**src/rtl/deca_sequencer.sv**
```systemverilog
// DECA CPU control-state sequencer: one-hot FETCH/EXEC1/EXEC2 strobes,
// optional fetch overlap on the last execute cycle, saturating perf counters.
module deca_sequencer #(
  parameter bit PIPE_EN = 1'b1,
  parameter int CNT_W   = 16
) (
  input  logic             clk,
  input  logic             rst_n,
  input  logic             run,
  input  logic             step,
  input  logic             EXTRA,
  input  logic             STP,
  input  logic             P,
  input  logic             PC_sload,
  output logic             FETCH,
  output logic             EXEC1,
  output logic             EXEC2,
  output logic             IR_load,
  output logic             BeenPipelined,
  output logic             halted,
  output logic [CNT_W-1:0] instr_count,
  output logic [CNT_W-1:0] cycle_count
);

  typedef enum logic [2:0] {
    S_IDLE,
    S_FETCH,
    S_EXEC1,
    S_EXEC2,
    S_HALT
  } state_t;

  state_t state;

  logic stop_cycle;
  logic eoi;
  logic overlap;
  logic instr_done;
  logic active;

  assign FETCH  = (state == S_FETCH);
  assign EXEC1  = (state == S_EXEC1);
  assign EXEC2  = (state == S_EXEC2);
  assign halted = (state == S_HALT);
  assign active = FETCH | EXEC1 | EXEC2;

  // STP outranks EXTRA, so an EXEC1 with STP is never an end-of-instruction cycle.
  assign stop_cycle = EXEC1 & STP;
  assign eoi        = (EXEC1 & ~STP & ~EXTRA) | EXEC2;
  assign overlap    = eoi & run & PIPE_EN & P & ~PC_sload;
  assign instr_done = eoi | stop_cycle;
  assign IR_load    = FETCH | overlap;

  always_ff @(posedge clk or negedge rst_n) begin
    if (!rst_n) begin
      state         <= S_IDLE;
      BeenPipelined <= 1'b0;
      instr_count   <= '0;
      cycle_count   <= '0;
    end else begin
      if (active && cycle_count != '1)
        cycle_count <= cycle_count + CNT_W'(1);
      if (instr_done && instr_count != '1)
        instr_count <= instr_count + CNT_W'(1);

      case (state)
        S_IDLE: begin
          BeenPipelined <= 1'b0;
          if (run || step)
            state <= S_FETCH;
        end
        S_FETCH: begin
          state <= S_EXEC1;
        end
        S_EXEC1, S_EXEC2: begin
          if (stop_cycle) begin
            state         <= S_HALT;
            BeenPipelined <= 1'b0;
          end else if (EXEC1 && EXTRA) begin
            state <= S_EXEC2;
          end else if (!run) begin
            state         <= S_IDLE;
            BeenPipelined <= 1'b0;
          end else if (overlap) begin
            state         <= S_EXEC1;
            BeenPipelined <= 1'b1;
          end else begin
            state         <= S_FETCH;
            BeenPipelined <= 1'b0;
          end
        end
        S_HALT: begin
          BeenPipelined <= 1'b0;
        end
        default: begin
          state         <= S_IDLE;
          BeenPipelined <= 1'b0;
        end
      endcase
    end
  end

endmodule

```
**config.mk**
```make
export PLATFORM = asap7
export DESIGN_NAME = deca_sequencer
export DESIGN_NICKNAME = d
export VERILOG_FILES = /design/src/rtl/deca_sequencer.sv
export SDC_FILE = /design/constraint.sdc
export NUM_CORES = 1
export LEC_CHECK = 0
export ABC_AREA = 0
export BUFFER_PORTS_ARGS = -buffer_cell BUFx2_ASAP7_75t_R
export CORE_MARGIN = 1
export CORE_UTILIZATION = 55
export CORNER = TC
export DETAILED_ROUTE_END_ITERATION = 12
export PLACE_DENSITY_LB_ADDON = 0.08
export SYNTH_ARGS = -nofsm -noshare
export SYNTH_HDL_FRONTEND = slang
export SYNTH_SLANG_ARGS = --single-unit
export TNS_END_PERCENT = 100
```
**constraint.sdc**
```tcl
# times in ps, capacitances in fF
create_clock -name clk -period 360 [get_ports clk]
set_input_delay 36 -clock clk [delete_from_list [all_inputs] [get_ports clk]]
set_output_delay 36 -clock clk [all_outputs]
set_load 5 [all_outputs]
```
**Word level (Yosys, flattened, before mapping)**

Index checks and enable logic that the tools add are counted.

- Logic and storage cells: 49
- Flip-flop bits (word level): 36
- Output and inout port bits: 38
- Input bits: 8

- Add/sub/neg operators: 2
- Equal/unequal tests: 8
- Mux-type cells: 11
- Reduce and logical (&&, ||, !) cells: 8
- Bitwise logic cells: 16

Operators with widths:

| kind | number |
|---|---|
| 16-bit by 1-bit adder with 16-bit output (second input constant) | 2 |
| 16-bit inequality test (second input constant) | 2 |
| 3-bit one-hot mux with 4 select lines | 1 |
| 1-bit AND | 6 |
| 3-bit by 2-bit == test with 1-bit output (second input constant) | 2 |
| 2-bit two-way mux | 3 |
| 3-bit two-way mux | 2 |
| 1-bit NOT | 5 |
| 1-bit bitwise OR | 5 |
| 1-bit two-way mux | 4 |
| 2-bit AND reduction | 2 |
| 3-bit by 1-bit == test with 1-bit output (second input constant) | 1 |
| 3-bit == test (second input constant) | 1 |
| 1-bit logical AND | 3 |
| 3-bit zero test | 1 |
| 3-bit inequality test (second input constant) | 1 |
| 2-bit inequality test (second input constant) | 1 |
| 1-bit one-hot mux with 2 select lines | 1 |
| 2-bit OR reduction | 1 |
| 1-bit logical OR | 1 |

**Depth between registers and ports, before layout**

Gate-level depths: netlist of the first run.

- Word-level depth: 12
- Gate-level depth with buffers: 5
- Depth with buffers taken out: 5

**Worst setup path after synthesis of the first run**

No wires, ideal clock.

- Path kind: register to register
- From: register instr_count[3]
- To: register instr_count[13]
- Data arrival time: 269.6 ps
- Path buffers: 0
- Stages on the path, launching flop included: 6
- Setup time: 27.9 ps
- Period minus slack after synthesis: 297.5 ps
- Data required time: 332.1 ps
- Slack: 62.5 ps
- Cells stage by stage: DFFASRHQNx1 -> OR4x1 -> OR2x2 -> OR5x1 -> OR4x2 -> XNOR2x1

- Longest elaborated chain between the ends: 2
- Elaborated cells between the ends (all ways): 3
- Classes of those cells: 1 x add/sub; 1 x eq/ne; 1 x reduce/logical

RTL lines:

| item | line | text |
|---|---|---|
| from (decl) | 21 | `output logic [CNT_W-1:0] instr_count,` |
| from (signal assigned) | 64 | `instr_count <= instr_count + CNT_W'(1);` |
| parallel branches: the longest is 2 deep, another holds 16-bit by 1-bit adder with 16-bit output | -- |  |

Parallel ways; which one is timed is not known.
A chain may end at the register's enable or synchronous reset.

**Final worst setup path of the first run**

Ends and elaborated chain as after synthesis.

==> results of run 1 <==
==> placed cells by master, fill, tap and decap left out, drive strengths merged <==
master / instances
BUF: 53
INV: 41
DFFASRHQN: 36
TIEHI: 36
XNOR2: 19
OR4: 14
AND2: 13
OR3: 10
NOR2: 10
OA21: 7
OR2: 5
AOI21: 4
OAI21: 4
AO21: 4
AND3: 3
NAND2: 3
OR5: 3
NOR3: 2
AOI221: 1
AO221: 1
OA211: 1
AO211: 1
AOI211: 1
NAND3: 1
==> flip-flops by register name (all words and copies together), names as in the netlist <==
register	cells
cycle_count	16
BeenPipelined	1
state	3
instr_count	16
==> critical path, stage by stage (launching register included) <==
cell,delay (ps)
DFFASRHQNx1_ASAP7_75t_R,79
OR4x1_ASAP7_75t_R,54
OR2x2_ASAP7_75t_R,36
OR5x1_ASAP7_75t_R,54
OR4x2_ASAP7_75t_R,52
XNOR2x1_ASAP7_75t_R,14
==> worst min-delay path by stage <==
stage                         start               to  slack [ps]  depth (start not counted)
CTS                             STP         state[2]           5                          2
finish                        rst_n  instr_count[14]           6                          1
detailed placement  instr_count[15]  instr_count[15]          60                          1
global placement    instr_count[15]  instr_count[15]          59                          1
floorplan                     rst_n    BeenPipelined          15                          0
global route                    STP         state[2]           2                          2
==> layer usage <==
metal | vias to the layer above | track usage (%) | wire length (um)
M3 | 117 | 14.2 | 219
M7 | - | 0 | 0
M1 | 733 | - | -
M2 | 1029 | 13.7 | 149
M6 | 0 | 0 | 0
M5 | 0 | 2.71 | 22
M4 | 31 | 3.10 | 44
==> kinds of logic (layout without fill, tap and decap cells) <==
group                     after synthesis  count (layout)  synth area share (%)
AOI/OAI and AO/OA                      24              24                  10.4
and+or+nand+nor                        64              64                  22.2
xor gates and xnor gates               19              19                  11.1
DFF                                    36              36                  49.6
buffers and inverters                  41              94                  6.51
other                                   1              36                 0.159
==> report_power, final <==
group	internal, mW	leakage (nW)	switching (mW)
logic	0.102	17.6	0.133
registers	0.139	6.00	0.0357
clock network	0.0466	1.19	0.0387
total	0.288	24.8	0.207
==> metrics by stage <==
stage               cell area [um2]  power, mW  setup WS, ps  hold WS [ps]  util, %
floorplan                      29.1      0.361          62.5          14.8        -
global placement               33.8      0.413          59.9          59.4     71.4
global route                   34.8      0.511          45.4          2.27     73.4
CTS                            34.8      0.497          52.1          4.69     73.4
finish                         34.8      0.495          53.4          5.76     73.4
detailed placement             33.8      0.414          54.4          60.0     71.4
==> final cells by class <==
cell class,instances,area [um2],share of cell area [%]
Clock buffer,8,0.948,2.73
Sequential cell,36,13.6,39.3
Multi-Input combinational cell,107,12.1,34.7
Tap cell,50,1.46,4.19
Tie cell,36,1.57,4.53
Timing Repair Buffer,45,3.28,9.44
Inverter,41,1.79,5.16
==> reports/results.txt, run 1 <==
The flow ran to the end, and the final reports show no timing, DRC or antenna violations. STA classifies the critical path endpoint as a register. The number of antenna diodes was 0; the fraction of synthesized cell area taken by the top area cell type was 49.6%. The first-pass iteration count of the detailed router came out at 3. Data arrives at the worst endpoint at 341 ps.

For the clock tree buffer depth, the log shows 2. The quantity of I/O buffers inserted on ports is 45, and the yosys synthesis warning count is 1. In this run the critical register-to-register path is captured at instr_count[13].

The run gives 2 as the H-tree depth reported by CTS. The worst hold path belongs to the class in2async. Across the run, the number of max-cap violations was 0.

The run gives 49.6% as the sequential cell area fraction in the yosys report. For the worst-skew pair, the clock arrives at the later sink with an insertion delay of 52 ps. In this run the worst path has a maximum fanout of 5. The wire length of the first global-routing pass was 720 um; the per-cell via count in the routed design was 5.91. The commonest cells after synthesis are INVx1_ASAP7_75t_R, DFFASRHQNx1_ASAP7_75t_R, XNOR2x2_ASAP7_75t_R. Counting the buffers created by CTS gives 5. The shortest period the worst path allows is 307 ps. The worst setup path endpoint is instr_count[13].

The tools report the total setup buffers inserted after CTS as 0. The setup skew after layout came out at 5.33 ps. The layout overhead on the synthesized area is 26.2%, and the mean area per synthesized cell is 0.149 um2. After synthesis, the share of flip-flops with an asynchronous set or reset is 100%.

The starting utilization of the core area was 58.1%. Once placement completed, the tool counted placed cells totaling 315. The worst register-to-register path has a depth of 5.

For the pin with the worst max-slew slack, the measured transition is 152 ps. The tools report the via count of the first global-routing pass as 1725. The tools report the total negative slack for setup checks as 0 ps.

Setup repair after global routing left no endpoint under its margin. The most used flip-flop cell after synthesis is DFFASRHQNx1_ASAP7_75t_R. The tools report the register-to-register setup slack as 53 ps. Measured against its own limit, the worst slew margin works out to 52.6%. The layout filler cell count came out at 273. After synthesis, the netlist uses 25 different library cells.

The first routing iteration left 26 violations. The net count of the finished layout is 280. The total routing resource utilization after global routing was 6.88%; the overall die width was 9.08 um. The static leakage came out at 24.8 nW. The logs give 0 for the total congestion overflow after global routing and 0 for the setup-violating endpoint count in the final report. The cell area power density came out at 14200 mW/mm2.

The total area inside the core boundary comes to 47.4 um2. The die outline height was 9.08 um; the number of resized instances in the post-cts repair step was 0. The post-synthesis cell count came out at 185. The startpoint identified for the worst register-to-register timing path is instr_count[3]. After clock tree synthesis, the flow added hold-fix buffers numbering 0.

The congestion estimate from routability-driven global placement came to 0.533. Based on the critical path, the design can be clocked at up to 3260 MHz. The logs give 1910 for the routed via count and 25 for the number of placement rows.

The cell area that synthesis handed to floorplanning was 27.5 um2. By startpoint and endpoint, the worst setup path is classified as reg2reg. Summed over all layers, the routed wires come to 436 um. In the routed design, unresolved DRC markers number 0.

The run gives 0 as the number of antenna-violating nets in the routed design. Post-detailed-route wirelength per cell: 1.35 um. The count of final hold-check violations is 0.

The tools report the master cell of the clock root buffer as BUFx2_ASAP7_75t_R. The run gives 395 ps as the critical path required time. The maximum number of pins on one net before global-route repair came out at 37.

After the flow finishes, the layout carries non-filler instances totaling 323. The floorplan die area was 82.4 um2. Tracing the worst setup path back leads to its startpoint at instr_count[3]. The placed wire-length estimate after detailed placement was 354 um; the fraction of layout cells with a size suffix above 1 was 36.3%. The count of pins on the block boundary is 46.

The clock net in this run drives a total of 36 sinks. The tools report the kind of start point of the critical path as a register. The number of max-slew violations in the final report is 0. Yosys instantiated no cell more often than INVx1_ASAP7_75t_R.

After layout, the worst path uses 85.2% of the clock period. After clock tree synthesis, the clock-pin slew on the worst setup and hold paths is 35 ps. The largest total area in the synthesized netlist belongs to DFFASRHQNx1_ASAP7_75t_R.

The peak supply drop was 3.58 mV; the total of flip-flops plus latches after synthesis was 36. After synthesis, the cell types taking the most area are DFFASRHQNx1_ASAP7_75t_R, XNOR2x2_ASAP7_75t_R, INVx1_ASAP7_75t_R, OR4x1_ASAP7_75t_R, AND2x2_ASAP7_75t_R. TritonCTS built the clock tree.
(Power assumes the default switching activity.)
==> run 2: changes to the inputs <==
- CELL_PAD_IN_SITES_DETAIL_PLACEMENT: unset -> 2
- CELL_PAD_IN_SITES_GLOBAL_PLACEMENT: unset -> 2
- CORE_UTILIZATION: 55 -> 36
==> run 2 against run 1 <==
Clock skew is 2.2 ps higher. Sequential cell count unchanged. Final cell count is 4.3% higher. Sequential power hardly changed. First-iteration DRC count up 3.8%. Core utilization shrank 27 points. Maximum frequency decreased by 2.1%. Critical endpoint unchanged. Highest routed layer unchanged.
==> reports/results.txt, run 2 (synthesis results as in run 1) <==
The number of placement rows was 32. The total negative slack for setup checks is 0 ps. Highest cell delay on the worst timing path: 81 ps.

The run gives 1965 as the via count of the first global-routing pass. Clock-pin slew was measured on the worst setup and hold paths at 39 ps. In the global route stage, overall resource usage came out at 6.09%. In this run the tool buffered the top-level ports with 45 buffer cells.

The category of the most critical setup path was reg2reg. The count of pins on the block boundary is 46, and the number of max-slew violations in the final report is 0. The cell area power density came out at 13800 mW/mm2. The tools report the kind of start point of the critical path as a register. The largest registers in the layout are cycle_count (16), instr_count (16), state (3).

The final hold slack is 6.86 ps, and the worst slew margin relative to its limit is 50.7%. At the worst endpoint, the required time is 394 ps. The logs give 0 for the number of resized instances in the post-cts repair step and 348 ps for the worst path arrival time. Clock skew on the completed layout was measured at 7.50 ps. The first global-routing pass estimated 892 um of wire. The die outline height was 10.7 um; the number of nets in the layout was 280. The longest clock path from root to sink contains 2 buffers. The cts-stage hold buffer count was 0; the maximum fanout count along the critical path was 5. The area of the core was 75.1 um2. The H-tree depth reported by CTS is 2. The worst setup path is captured at a register. From left edge to right edge, the die measures 10.7 um. The setup check on the worst reg-to-reg path leaves a slack of 47 ps. Total setup buffers inserted after CTS: 0.

In this run the remaining antenna-violating nets after routing total 0. The final routed wirelength across all metal layers was 533 um; the shortest period the worst path allows was 313 ps. The setup-violating endpoint count in the final report is 0, and the per-cell via count in the routed design is 5.55. The cell with the biggest individual delay on the critical path is DFFASRHQNx1_ASAP7_75t_R. DRC violations left: 0.

TritonCTS built the clock tree. The later pin in the worst-skew pair is clocked with a latency of 55 ps. The first-pass iteration count of the detailed router was 4. Detailed placement ended at an HPWL of 435 um. Entering global routing, the biggest net connects 37 pins. The layout overhead on the synthesized area is 26.8%, and the clock net sink count is 36.

Counting cells, the worst reg-to-reg path comes to 5. The class of the tightest hold or removal check was in2async. The library cells used most frequently in the layout, excluding fill and tap cells, are BUFx2_ASAP7_75t_R, INVx1_ASAP7_75t_R, DFFASRHQNx1_ASAP7_75t_R, TIEHIx1_ASAP7_75t_R, XNOR2x2_ASAP7_75t_R. The ratio of final minimum period to clock period works out to 87.0%. The run finished with clean final reports. Once the floorplan was initialized, standard cells occupied 36.7% of the core. The final route contains 1869 vias. For the pin with the worst max-slew slack, the measured transition is 158 ps. In this run the clock root is driven by a BUFx2_ASAP7_75t_R. The number of violations reported at the end of detailed-routing iteration 0 was 27; the static leakage was 24.4 nW.

The run gives 0 as the count of max-cap constraint violations. Leaving out fill and tap cells, the most frequent cell in the layout is BUFx2_ASAP7_75t_R. Counting the fill cells in the layout gives 493. The total overflow left after global routing is 0. The run gives 115 um2 as the floorplan die area. For this run, the top clock speed supported by timing is 3190 MHz.

Routability-driven placement finished with a final weighted congestion of 0.535. 0 antenna diodes ended up in the layout. Setup repair after global routing left no endpoint under its margin.

The critical path goes through OR4x1, OR2x2, OR5x1, OR4x2, XNOR2x1. After detailed routing, the average wire length per cell comes to 1.58 um. The count of final hold-check violations was 0; the number of CTS-inserted buffers was 5. IR analysis of the VDD net gives a maximum drop of 2.44 mV. The fraction of layout cells with a size suffix above 1 came out at 36.3%. Power comes to 0.483 mW.
-- run 2: cell count changes in the layout (fill, tap and decap cells not counted) --
| cell | change |
|---|---|
| BUFx10_ASAP7_75t_R | -1 |
| BUFx8_ASAP7_75t_R | -1 |
| BUFx2_ASAP7_75t_R | +1 |
| INVx3_ASAP7_75t_R | +1 |
-- run 2: cell type report --
| type | instances | area, um2 | area share [%] |
|---|---|---|---|
| Clock inverter | 1 | 0.0729 | 0.209 |
| Sequential cell | 36 | 13.6 | 39.1 |
| Inverter | 41 | 1.79 | 5.13 |
| Clock buffer | 7 | 0.642 | 1.84 |
| Tap cell | 64 | 1.87 | 5.34 |
| Timing Repair Buffer | 45 | 3.28 | 9.39 |
| Multi-Input combinational cell | 107 | 12.1 | 34.5 |
| Tie cell | 36 | 1.57 | 4.51 |
-- run 2: where the power goes --
part	internal, mW	switching (mW)	total [mW]
sequential	0.139	0.0361	0.175
combinational	0.102	0.136	0.238
clock	0.0296	0.0401	0.0697
-- run 2: final timing paths --
check	startpoint	to
max	instr_count[3]	instr_count[13]
min	rst_n	instr_count[5]
max reg2reg	instr_count[3]	instr_count[13]
min reg2reg	instr_count[15]	instr_count[15]
max in group asynchronous	rst_n	BeenPipelined
min in group clk	STP	state[2]
-- run 2: metrics by stage --
step                setup slack, ps  cells  cell area, um2  utilization, %
floorplan                      62.5    220            29.1               -
global placement               58.1    329            34.2            45.6
detailed placement             52.1    329            34.2            45.6
CTS                            48.6    337            34.9            46.5
global route                   40.8    337            34.9            46.5
finish                         46.9    337            34.9            46.5
-- run 2: worst max-delay path: cells and delay by family (launching register included) --
kind	cells	cell delay, ps
and+or+nand+nor	4	197
xor gates and xnor gates	1	14
DFF	1	81
-- run 2: layer usage --
metal	global-route usage (%)	vias up	routed length, um
M1	-	732	-
M2	11.9	1023	189
M3	13.1	81	278
M4	2.12	33	37
M5	2.50	0	27
M6	0	0	0
M7	0	-	0
